[src/rtl/rs_station.sv]
// Reservation station: holds dispatched instructions until both operands are
// present (at dispatch or via CDB snoop), then issues the oldest ready entry.
// Optional macro RS_CDB_BYPASS_EN lets a CDB broadcast make an entry issuable
// in the same cycle it arrives.
module rs_station #(
    parameter  int DEPTH = 4,
    parameter  int DW    = 16,
    parameter  int TAGW  = 3,
    parameter  int FW    = 4,
    parameter  int RW    = 4,
    localparam int OCW   = $clog2(DEPTH + 1)
) (
    input  logic            clk1,
    input  logic            rst,
    input  logic            flush,
    input  logic            disp_valid,
    output logic            disp_ready,
    input  logic [FW-1:0]   disp_func,
    input  logic [RW-1:0]   disp_rd,
    input  logic [TAGW-1:0] disp_rob,
    input  logic            disp_s1_rdy,
    input  logic            disp_s2_rdy,
    input  logic [DW-1:0]   disp_s1_val,
    input  logic [DW-1:0]   disp_s2_val,
    input  logic [TAGW-1:0] disp_s1_tag,
    input  logic [TAGW-1:0] disp_s2_tag,
    input  logic            cdb_valid,
    input  logic [TAGW-1:0] cdb_tag,
    input  logic [DW-1:0]   cdb_data,
    output logic            iss_valid,
    input  logic            iss_ready,
    output logic [FW-1:0]   iss_func,
    output logic [RW-1:0]   iss_rd,
    output logic [TAGW-1:0] iss_rob,
    output logic [DW-1:0]   iss_s1,
    output logic [DW-1:0]   iss_s2,
    output logic [OCW-1:0]  occupancy
);

    localparam int IW = (DEPTH > 1) ? $clog2(DEPTH) : 1;
    localparam logic [OCW-1:0] DEPTH_C = OCW'(DEPTH);

    logic [DEPTH-1:0] valid_r;
    logic [FW-1:0]    func_r   [DEPTH];
    logic [RW-1:0]    rd_r     [DEPTH];
    logic [TAGW-1:0]  rob_r    [DEPTH];
    logic [DEPTH-1:0] s1_rdy_r;
    logic [DEPTH-1:0] s2_rdy_r;
    logic [DW-1:0]    s1_val_r [DEPTH];
    logic [DW-1:0]    s2_val_r [DEPTH];
    logic [TAGW-1:0]  s1_tag_r [DEPTH];
    logic [TAGW-1:0]  s2_tag_r [DEPTH];
    // older_r[j][i] set means entry j was allocated before entry i
    logic [DEPTH-1:0] older_r  [DEPTH];
    logic [OCW-1:0]   occ_r;

    logic [DEPTH-1:0] s1_hit_s, s2_hit_s, s1_ok_s, s2_ok_s;
    logic [DEPTH-1:0] elig_s, blk_s, pick_s;
    logic [DW-1:0]    s1_eff_s [DEPTH];
    logic [DW-1:0]    s2_eff_s [DEPTH];
    logic [IW-1:0]    iss_idx_s, free_idx_s;
    logic             iss_any_s, clr_s, disp_fire_s, iss_fire_s;
    logic             disp_s1_cap_s, disp_s2_cap_s;

    // CDB tag match per pending source and the operand view used for issue
    always_comb begin
        for (int i = 0; i < DEPTH; i++) begin
            s1_hit_s[i] = valid_r[i] & ~s1_rdy_r[i] & cdb_valid & (s1_tag_r[i] == cdb_tag);
            s2_hit_s[i] = valid_r[i] & ~s2_rdy_r[i] & cdb_valid & (s2_tag_r[i] == cdb_tag);
`ifdef RS_CDB_BYPASS_EN
            s1_ok_s[i]  = s1_rdy_r[i] | s1_hit_s[i];
            s2_ok_s[i]  = s2_rdy_r[i] | s2_hit_s[i];
            s1_eff_s[i] = s1_rdy_r[i] ? s1_val_r[i] : cdb_data;
            s2_eff_s[i] = s2_rdy_r[i] ? s2_val_r[i] : cdb_data;
`else
            s1_ok_s[i]  = s1_rdy_r[i];
            s2_ok_s[i]  = s2_rdy_r[i];
            s1_eff_s[i] = s1_val_r[i];
            s2_eff_s[i] = s2_val_r[i];
`endif
        end
        elig_s = valid_r & s1_ok_s & s2_ok_s;
    end

    // Oldest-eligible selection: an entry is blocked by any older eligible entry
    always_comb begin
        blk_s = '0;
        for (int i = 0; i < DEPTH; i++) begin
            for (int j = 0; j < DEPTH; j++) begin
                blk_s[i] = blk_s[i] | (elig_s[j] & older_r[j][i]);
            end
        end
        pick_s    = elig_s & ~blk_s;
        iss_idx_s = '0;
        iss_any_s = 1'b0;
        for (int i = DEPTH - 1; i >= 0; i--) begin
            iss_idx_s = pick_s[i] ? IW'(i) : iss_idx_s;
            iss_any_s = iss_any_s | pick_s[i];
        end
    end

    // Lowest-index free slot for allocation
    always_comb begin
        free_idx_s = '0;
        for (int i = DEPTH - 1; i >= 0; i--) begin
            free_idx_s = ~valid_r[i] ? IW'(i) : free_idx_s;
        end
    end

    // Handshakes and issue outputs; fields are zeroed whenever nothing is offered
    always_comb begin
        clr_s         = rst | flush;
        disp_ready    = ~clr_s & (occ_r < DEPTH_C);
        iss_valid     = iss_any_s & ~clr_s;
        disp_fire_s   = disp_valid & disp_ready;
        iss_fire_s    = iss_valid & iss_ready;
        disp_s1_cap_s = ~disp_s1_rdy & cdb_valid & (disp_s1_tag == cdb_tag);
        disp_s2_cap_s = ~disp_s2_rdy & cdb_valid & (disp_s2_tag == cdb_tag);
        occupancy     = occ_r;
        if (iss_valid) begin
            iss_func = func_r[iss_idx_s];
            iss_rd   = rd_r[iss_idx_s];
            iss_rob  = rob_r[iss_idx_s];
            iss_s1   = s1_eff_s[iss_idx_s];
            iss_s2   = s2_eff_s[iss_idx_s];
        end else begin
            iss_func = '0;
            iss_rd   = '0;
            iss_rob  = '0;
            iss_s1   = '0;
            iss_s2   = '0;
        end
    end

    // Entry state: clear, wakeup, issue-free and allocation
    always_ff @(posedge clk1) begin
        if (clr_s) begin
            valid_r <= '0;
            occ_r   <= '0;
            for (int i = 0; i < DEPTH; i++) begin
                older_r[i] <= '0;
            end
        end else begin
            for (int i = 0; i < DEPTH; i++) begin
                if (s1_hit_s[i]) begin
                    s1_rdy_r[i] <= 1'b1;
                    s1_val_r[i] <= cdb_data;
                end
                if (s2_hit_s[i]) begin
                    s2_rdy_r[i] <= 1'b1;
                    s2_val_r[i] <= cdb_data;
                end
            end
            if (iss_fire_s) begin
                valid_r[iss_idx_s] <= 1'b0;
            end
            if (disp_fire_s) begin
                valid_r[free_idx_s]  <= 1'b1;
                func_r[free_idx_s]   <= disp_func;
                rd_r[free_idx_s]     <= disp_rd;
                rob_r[free_idx_s]    <= disp_rob;
                s1_tag_r[free_idx_s] <= disp_s1_tag;
                s2_tag_r[free_idx_s] <= disp_s2_tag;
                s1_rdy_r[free_idx_s] <= disp_s1_rdy | disp_s1_cap_s;
                s2_rdy_r[free_idx_s] <= disp_s2_rdy | disp_s2_cap_s;
                s1_val_r[free_idx_s] <= disp_s1_rdy ? disp_s1_val : cdb_data;
                s2_val_r[free_idx_s] <= disp_s2_rdy ? disp_s2_val : cdb_data;
                older_r[free_idx_s]  <= '0;
                // Every currently valid entry is older than the new one
                for (int j = 0; j < DEPTH; j++) begin
                    older_r[j][free_idx_s] <= valid_r[j];
                end
            end
            occ_r <= occ_r + OCW'(disp_fire_s) - OCW'(iss_fire_s);
        end
    end

endmodule

[config.mk]
export PLATFORM = asap7
export DESIGN_NAME = rs_station
export DESIGN_NICKNAME = d
export VERILOG_FILES = /design/src/rtl/rs_station.sv
export SDC_FILE = /design/constraint.sdc
export NUM_CORES = 1
export LEC_CHECK = 0
export CAP_MARGIN = 30
export CORE_ASPECT_RATIO = 0.7
export CORE_MARGIN = 2.5
export CORE_UTILIZATION = 33
export CORNER = BC
export CTS_CLUSTER_DIAMETER = 10
export DETAILED_ROUTE_END_ITERATION = 10
export DONT_BUFFER_PORTS = 1
export PLACE_DENSITY_LB_ADDON = 0.12
export SLEW_MARGIN = 20
export SYNTH_ARGS = -nofsm -noshare
export SYNTH_HDL_FRONTEND = slang
export SYNTH_SLANG_ARGS = --single-unit
[constraint.sdc]
# times in ps, capacitances in fF
create_clock -name clk1 -period 602 [get_ports clk1]
set_input_delay 60.2 -clock clk1 [delete_from_list [all_inputs] [get_ports clk1]]
set_output_delay 60.2 -clock clk1 [all_outputs]
set_load 1 [all_outputs]
==> impl_metrics.env, run 1 <==
export IMPL_diodes=0
export IMPL_pre_cts_ws_ps=236
export IMPL_fin_crit_ps=404
export IMPL_grt_max_degree=47
export IMPL_r2r_end="occupancy[2]"
export IMPL_end_kind="output port"
export IMPL_hold_viol=0
export IMPL_drc_errors=0
export IMPL_hp_start="disp_s2_val[8]"
export IMPL_syn_area_sq_um=162
export IMPL_overflow=0
export IMPL_grt_first_pass_wirelength_um=6590
export IMPL_vias=11383
export IMPL_cts_setup_buffers=0
export IMPL_r2r_start="valid_r[2]"
export IMPL_n_fill_cell=2226
export IMPL_grt_use_total_pct=7.31
export IMPL_ys_flop_type="DFFHQNx1"
export IMPL_cts_tree="built"
export IMPL_start_util_pct=33.9
export IMPL_leakagePower_nw=116
export IMPL_syn_nets=1306
export IMPL_drt_pass1_iterations=4
export IMPL_yosysWarningCount=1
export IMPL_crit_fanout=43
export IMPL_required_ps=542
export IMPL_start_kind="register"
export IMPL_rsz0062_at_grt="no"
export IMPL_clkTransAtPathRegs_ps=14
export IMPL_arrival_ps=344
export IMPL_syn_instance_count=1229
export IMPL_crit_path_start="valid_r[2]"
export IMPL_tightest_slew_ps=195
export IMPL_cts_num_sinks=224
export IMPL_routed_wl_um=4750
export IMPL_power_mw=1.23
export IMPL_syn_area_per_cell_sq_um=0.132
export IMPL_setup_ws_ps=198
export IMPL_min_path_type="in2reg"
export IMPL_dieArea_sq_um=741
export IMPL_rr_worst_depth=10
export IMPL_cts_root_buf="BUFx8"
export IMPL_via_per_inst=8.26
export IMPL_slowest_stage="DFFHQNx1"
export IMPL_wl_m3_um=1900
export IMPL_routabilityCongestion=0.539
export IMPL_ys_seq_area_share_pct=40.3
export IMPL_synthArstFlopShare_pct=0
export IMPL_hold_depth=1
export IMPL_area_growth_pct=4.47
export IMPL_finalCritPeriodShare_pct=67.1
export IMPL_setup_viol=0
export IMPL_timing_fmax_mhz=2480
export IMPL_final_cell_mix="224 x DFFHQNx1, 186 x INVx1, 96 x AND2x2"
export IMPL_drv_slew=0
export IMPL_synth_cell_types=37
export IMPL_die_w_um=31.5
export IMPL_fp_dieH_um=23.5
export IMPL_ios=124
export IMPL_wl_per_cell_um=3.44
export IMPL_core_sq_um=478
export IMPL_port_buffers=0
export IMPL_drt_iter0_drc=325
export IMPL_power_per_cell_area_nw_per_um2=7250
export IMPL_finalClockSkew_ps=6.23
export IMPL_worst_r2r_setup_slack_ps=240
export IMPL_cts_made_buffers=14
export IMPL_synth_seq_cells=224
export IMPL_dp_hpwl_um=3130
export IMPL_hold_end="s2_val_r[3][8]"
export IMPL_htreeDepth=1
export IMPL_drv_cap=0
export IMPL_clock_path_buffers=3
export IMPL_vdd_ir_drop_worst_mv=3.38
export IMPL_critical_path_class="reg2out"
export IMPL_clkLatencyLatePin_ps=64
export IMPL_relSlewSlack_pct=39.2
export IMPL_grt_pass1_vias=9488
export IMPL_rows=67
export IMPL_cp_cell_sequence="OR4x1, AND3x1, AOI21x1, AND2x2, AO221x1, OA21x2"
export IMPL_outcome="finished clean"
export IMPL_final_common_cell="DFFHQNx1"
export IMPL_drive_gt1_share_pct=32.2
export IMPL_m4_length_um=507
export IMPL_critPathMaxStageDelay_ps=67
export IMPL_nets=1280
export IMPL_m2_length_um=2150
export IMPL_tns_ps=0
export IMPL_final_antenna_net_count=0
metal layers:
metal	GRT usage (%)	vias up	share of wire, %
M5	1.77	2	3.8
M1	-	4218	-
M4	3.22	112	11
M3	12.2	671	40
M7	0	-	0
M6	0	0	0.32
M2	18.7	6380	45
worst max-delay path by stage:
stage	to
after floorplan	occupancy[2]
after global placement	occupancy[2]
after detailed placement	occupancy[2]
after CTS	iss_s1[15]
after global routing	iss_s1[5]
final	iss_s1[5]
metrics by stage:
stage | instance area, sq um | cells | hold WS [ps] | util [%]
5_1_grt | 169 | 1378 | 0.0376 | 35.4
3_5_place_dp | 161 | 1316 | 35.4 | 33.7
3_3_place_gp | 159 | 1311 | 35.8 | 33.4
2_1_floorplan | 162 | 1229 | 33.5 | -
4_1_cts | 168 | 1363 | 0.277 | 35.2
6_report | 169 | 1378 | 3.05 | 35.4
synthesized netlist by cell type, types with 26 or more instances:
library cell	n	area (sq um)
DFFHQNx1	224	65.3
INVx1	186	8.14
AND2x2	96	8.40
AO21x1	92	8.05
NOR2x1	85	7.44
AO222x2	80	14.0
OA21x2	70	7.14
NAND2x1	60	5.25
BUFx2	49	3.57
AO221x1	43	6.27
AOI21x1	40	4.67
OA211x2	35	4.08
BUFx3	26	2.27
critical path: cells and delay by family, from the launching register on:
family	cells	cell delay (ps)
DFF	1	67
AOI/OAI and AO/OA	3	71
and+or+nand+nor	3	123
flip-flops by register name, indices dropped and copies added, names as in the netlist:
| name | cells |
|---|---|
| func_r | 16 |
| occupancy | 3 |
| older_r | 13 |
| rd_r | 16 |
| rob_r | 12 |
| s1_ok_s | 4 |
| s1_tag_r | 12 |
| s1_val_r | 64 |
| s2_ok_s | 4 |
| s2_tag_r | 12 |
| s2_val_r | 64 |
| valid_r | 4 |
repair_timing:
action / in CTS / in global routing
hold endpoints to repair: 45 / 19
resized for setup: 0 / 0
hold buffers: 24 / 15
power breakdown:
part / switching (mW) / total (mW) / internal [mW]
clock network: 0.209 / 0.461 / 0.252
registers: 0.0294 / 0.648 / 0.619
logic: 0.0459 / 0.118 / 0.0716
cell families (layout without fill, tap and decap cells):
kind of cell	Yosys count	after routing	share of synthesized area, %
XOR/XNOR	30	30	2.98
AO/OA/AOI/OAI	384	384	29.2
flip-flops	224	224	40.3
AND/OR/NAND/NOR	315	315	17.7
buffers and inverters	275	256	9.73
adder cells (fa/ha/maj)	1	1	0.126
cell type report:
class	instances	area [sq um]	share of cell area, %
clock buffer	22	5.50	3.25
clock inverter	1	0.0729	0.0431
inverter	187	8.19	4.84
multi-input combinational	730	80.9	47.8
sequential	224	65.3	38.6
tap	168	4.90	2.90
timing repair buffer	46	4.33	2.56
Note: power is estimated with default switching activity, not from simulation.
==> run 2: changes to the inputs <==
- clock period: 602 -> 330 ps (I/O delays scaled with it)
==> run 2 against run 1 <==
The run now ends with negative hold slack unresolved. Register-to-register slack got worse by 210 ps. Sequential power up 82%. Non-clock buffer count up 223. Worst setup slack lost 190 ps. Clock skew down 0.32 ps. Total power rose by 88%. Final cell count rose by 16%. Critical path type unchanged. Largest power group unchanged. Highest routed layer is now M5.
==> impl_metrics.env, run 2 (synthesis results as in run 1) <==
export IMPL_core_sq_um=478
export IMPL_clkTransAtPathRegs_ps=17
export IMPL_cts_root_buf="BUFx8"
export IMPL_power_per_cell_area_nw_per_um2=12400
export IMPL_critPathTopFamily="simple AND/OR/NAND/NOR gates"
export IMPL_drive_gt1_share_pct=43.6
export IMPL_htreeDepth=1
export IMPL_outcome="finished, violations left"
export IMPL_tns_ps=0
export IMPL_relSlewSlack_pct=51.3
export IMPL_via_per_inst=7.75
export IMPL_n_fill_cell=2417
export IMPL_grt_use_total_pct=7.57
export IMPL_cts_num_sinks=224
export IMPL_area_growth_pct=14.7
export IMPL_final_cell_mix="227 x BUFx2, 213 x DFFHQNx1, 186 x INVx1"
export IMPL_dp_hpwl_um=3230
export IMPL_cp_num_cells=8
export IMPL_final_antenna_net_count=0
export IMPL_leakagePower_nw=129
export IMPL_path_common_cell="OA21x2"
export IMPL_start_kind="register"
export IMPL_r2r_end="occupancy[2]"
export IMPL_final_common_cell="BUFx2"
export IMPL_hp_start="cdb_data[12]"
export IMPL_cp_cell_sequence="BUFx3, OR4x1, AND4x1, OR3x1, OA21x2, BUFx10, NOR2x1, OA21x2"
export IMPL_wl_per_cell_um=3.05
export IMPL_nets=1503
export IMPL_fp_dieH_um=23.5
export IMPL_grt_first_pass_wirelength_um=6950
export IMPL_worst_r2r_setup_slack_ps=26
export IMPL_combPwrFrac_pct=13.9
export IMPL_place_area_sq_um=161
export IMPL_drt_pass1_iterations=4
export IMPL_rr_worst_depth=12
export IMPL_start_util_pct=33.9
export IMPL_p_sw_share_pct=25.1
export IMPL_hold_depth=2
export IMPL_cts_made_buffers=14
export IMPL_seq_power_share_pct=51.2
export IMPL_timing_fmax_mhz=3100
export IMPL_arrival_ps=290
export IMPL_routabilityCongestion=0.547
export IMPL_power_mw=2.31
export IMPL_finalCritPeriodShare_pct=97.8
export IMPL_vdd_ir_drop_worst_mv=4.93
export IMPL_dieArea_sq_um=741
export IMPL_violations="negative hold slack"
export IMPL_crit_fanout=23
export IMPL_setup_viol=0
export IMPL_r2r_start="valid_r[2]"
export IMPL_critical_path_class="reg2out"
export IMPL_p_switching_mw=0.578
export IMPL_vias=12420
export IMPL_critPathMaxStageDelay_ps=51
export IMPL_clkLatencyLatePin_ps=63
export IMPL_rsz0062_at_grt="yes"
export IMPL_drc_errors=0
export IMPL_routed_wl_um=4890
export IMPL_ios=124
export IMPL_grt_pass1_vias=10756
export IMPL_cts_tree="built"
export IMPL_crit_buf_inv=2
export IMPL_overflow=0
export IMPL_port_buffers=0
export IMPL_drv_cap=0
export IMPL_pwr_share_clk_pct=34.9
export IMPL_drv_slew=0
export IMPL_finalClockSkew_ps=5.90
export IMPL_required_ps=297
export IMPL_final_design_area_no_fill_sq_um=186
export IMPL_reg_largest_list="s1_val_r (64), s2_val_r (64)"
export IMPL_clock_path_buffers=3
export IMPL_tightest_slew_ps=156
export IMPL_diodes=0
export IMPL_end_kind="output port"
export IMPL_slowest_stage="DFFHQNx2"
export IMPL_fin_crit_ps=323
export IMPL_hold_viol=1
export IMPL_intPower_mw=1.73
export IMPL_die_w_um=31.5
export IMPL_rows=67
export IMPL_drt_iter0_drc=301
export IMPL_grt_max_degree=40
export IMPL_min_path_type="in2reg"
export IMPL_hold_end="s2_val_r[3][12]"
export IMPL_fin_worst_hold_slack_ps=-0.362
[run 2: cell count changes in the layout (fill, tap and decap cells not counted), moves of 2 or more]
| cell | delta |
|---|---|
| INVx6 | +2 |
| BUFx2 | +185 |
| BUFx12 | -3 |
| DFFHQNx1 | -11 |
| BUFx3 | +33 |
| BUFx16f | -2 |
| DFFHQNx2 | +11 |
| BUFx6f | +6 |
[run 2: layer usage]
layer  wire length, um  track usage (%)  up-vias
M1                   -                -     4665
M2                2250             19.6     6941
M3                1980             13.0      710
M4                 507             2.98      104
M5                 155             1.51        0
M6                   0                0        0
M7                   0                0        -
[run 2: repair_timing]
action | CTS | global route
hold buffers | 224 | 1
resized for setup | 18 | 6
endpoints found under the setup margin | 43 | 43
setup buffers | 11 | 11
endpoints found under the hold margin | 210 | 1
pin swaps | 1 | 1
[run 2: layout make-up]
| class | count | area [sq um] | area share, % |
|---|---|---|---|
| Multi-Input combinational cell | 730 | 80.9 | 43.6 |
| Sequential cell | 224 | 65.5 | 35.3 |
| Timing Repair Buffer | 269 | 20.9 | 11.3 |
| Inverter | 187 | 8.19 | 4.41 |
| Tap cell | 168 | 4.90 | 2.64 |
| Clock buffer | 19 | 4.75 | 2.56 |
| Clock inverter | 5 | 0.554 | 0.298 |
[run 2: how the worst max path moves through the flow]
stage | to | start | slack [ps]
after floorplan | occupancy[2] | valid_r[2] | 47
after global placement | occupancy[2] | valid_r[3] | 40
after detailed placement | occupancy[2] | valid_r[3] | 39
after CTS | iss_rd[1] | s2_ok_s[3] | 0.05
after global routing | iss_rd[0] | s2_ok_s[0] | -2
final | iss_s2[3] | valid_r[2] | 7
[run 2: worst register-to-register path, stage by stage, from the launching register on]
cell and delay, ps:
DFFHQNx2 51, BUFx3 20, NOR3x1 11, AND4x1 30, OR3x1 18, OA21x2 26, BUFx3 19, AND3x2 24
OAI21x1 11, FAx1 21, XNOR2x2 28, XNOR2x2 20, AND2x2 14
[run 2: stage by stage]
stage          utilization (%)  std cells  setup WS (ps)
3_3_place_gp              33.8       1331           39.7
4_1_cts                   38.6       1590         0.0488
2_1_floorplan                -       1229           46.7
3_5_place_dp              33.8       1331           39.4
5_1_grt                   38.9       1602          -1.98
6_report                  38.9       1602           7.37
[run 2: power by group through the flow]
| stage | Clock (mW) | Combinational (mW) | Sequential, mW |
|---|---|---|---|
| global route | 0.844 | 0.335 | 1.18 |
| floorplan | 0 | 0.200 | 1.21 |
| global placement | 0 | 0.201 | 1.22 |
| detailed placement | 0 | 0.201 | 1.22 |
| CTS | 0.816 | 0.318 | 1.18 |
| finish | 0.805 | 0.321 | 1.18 |
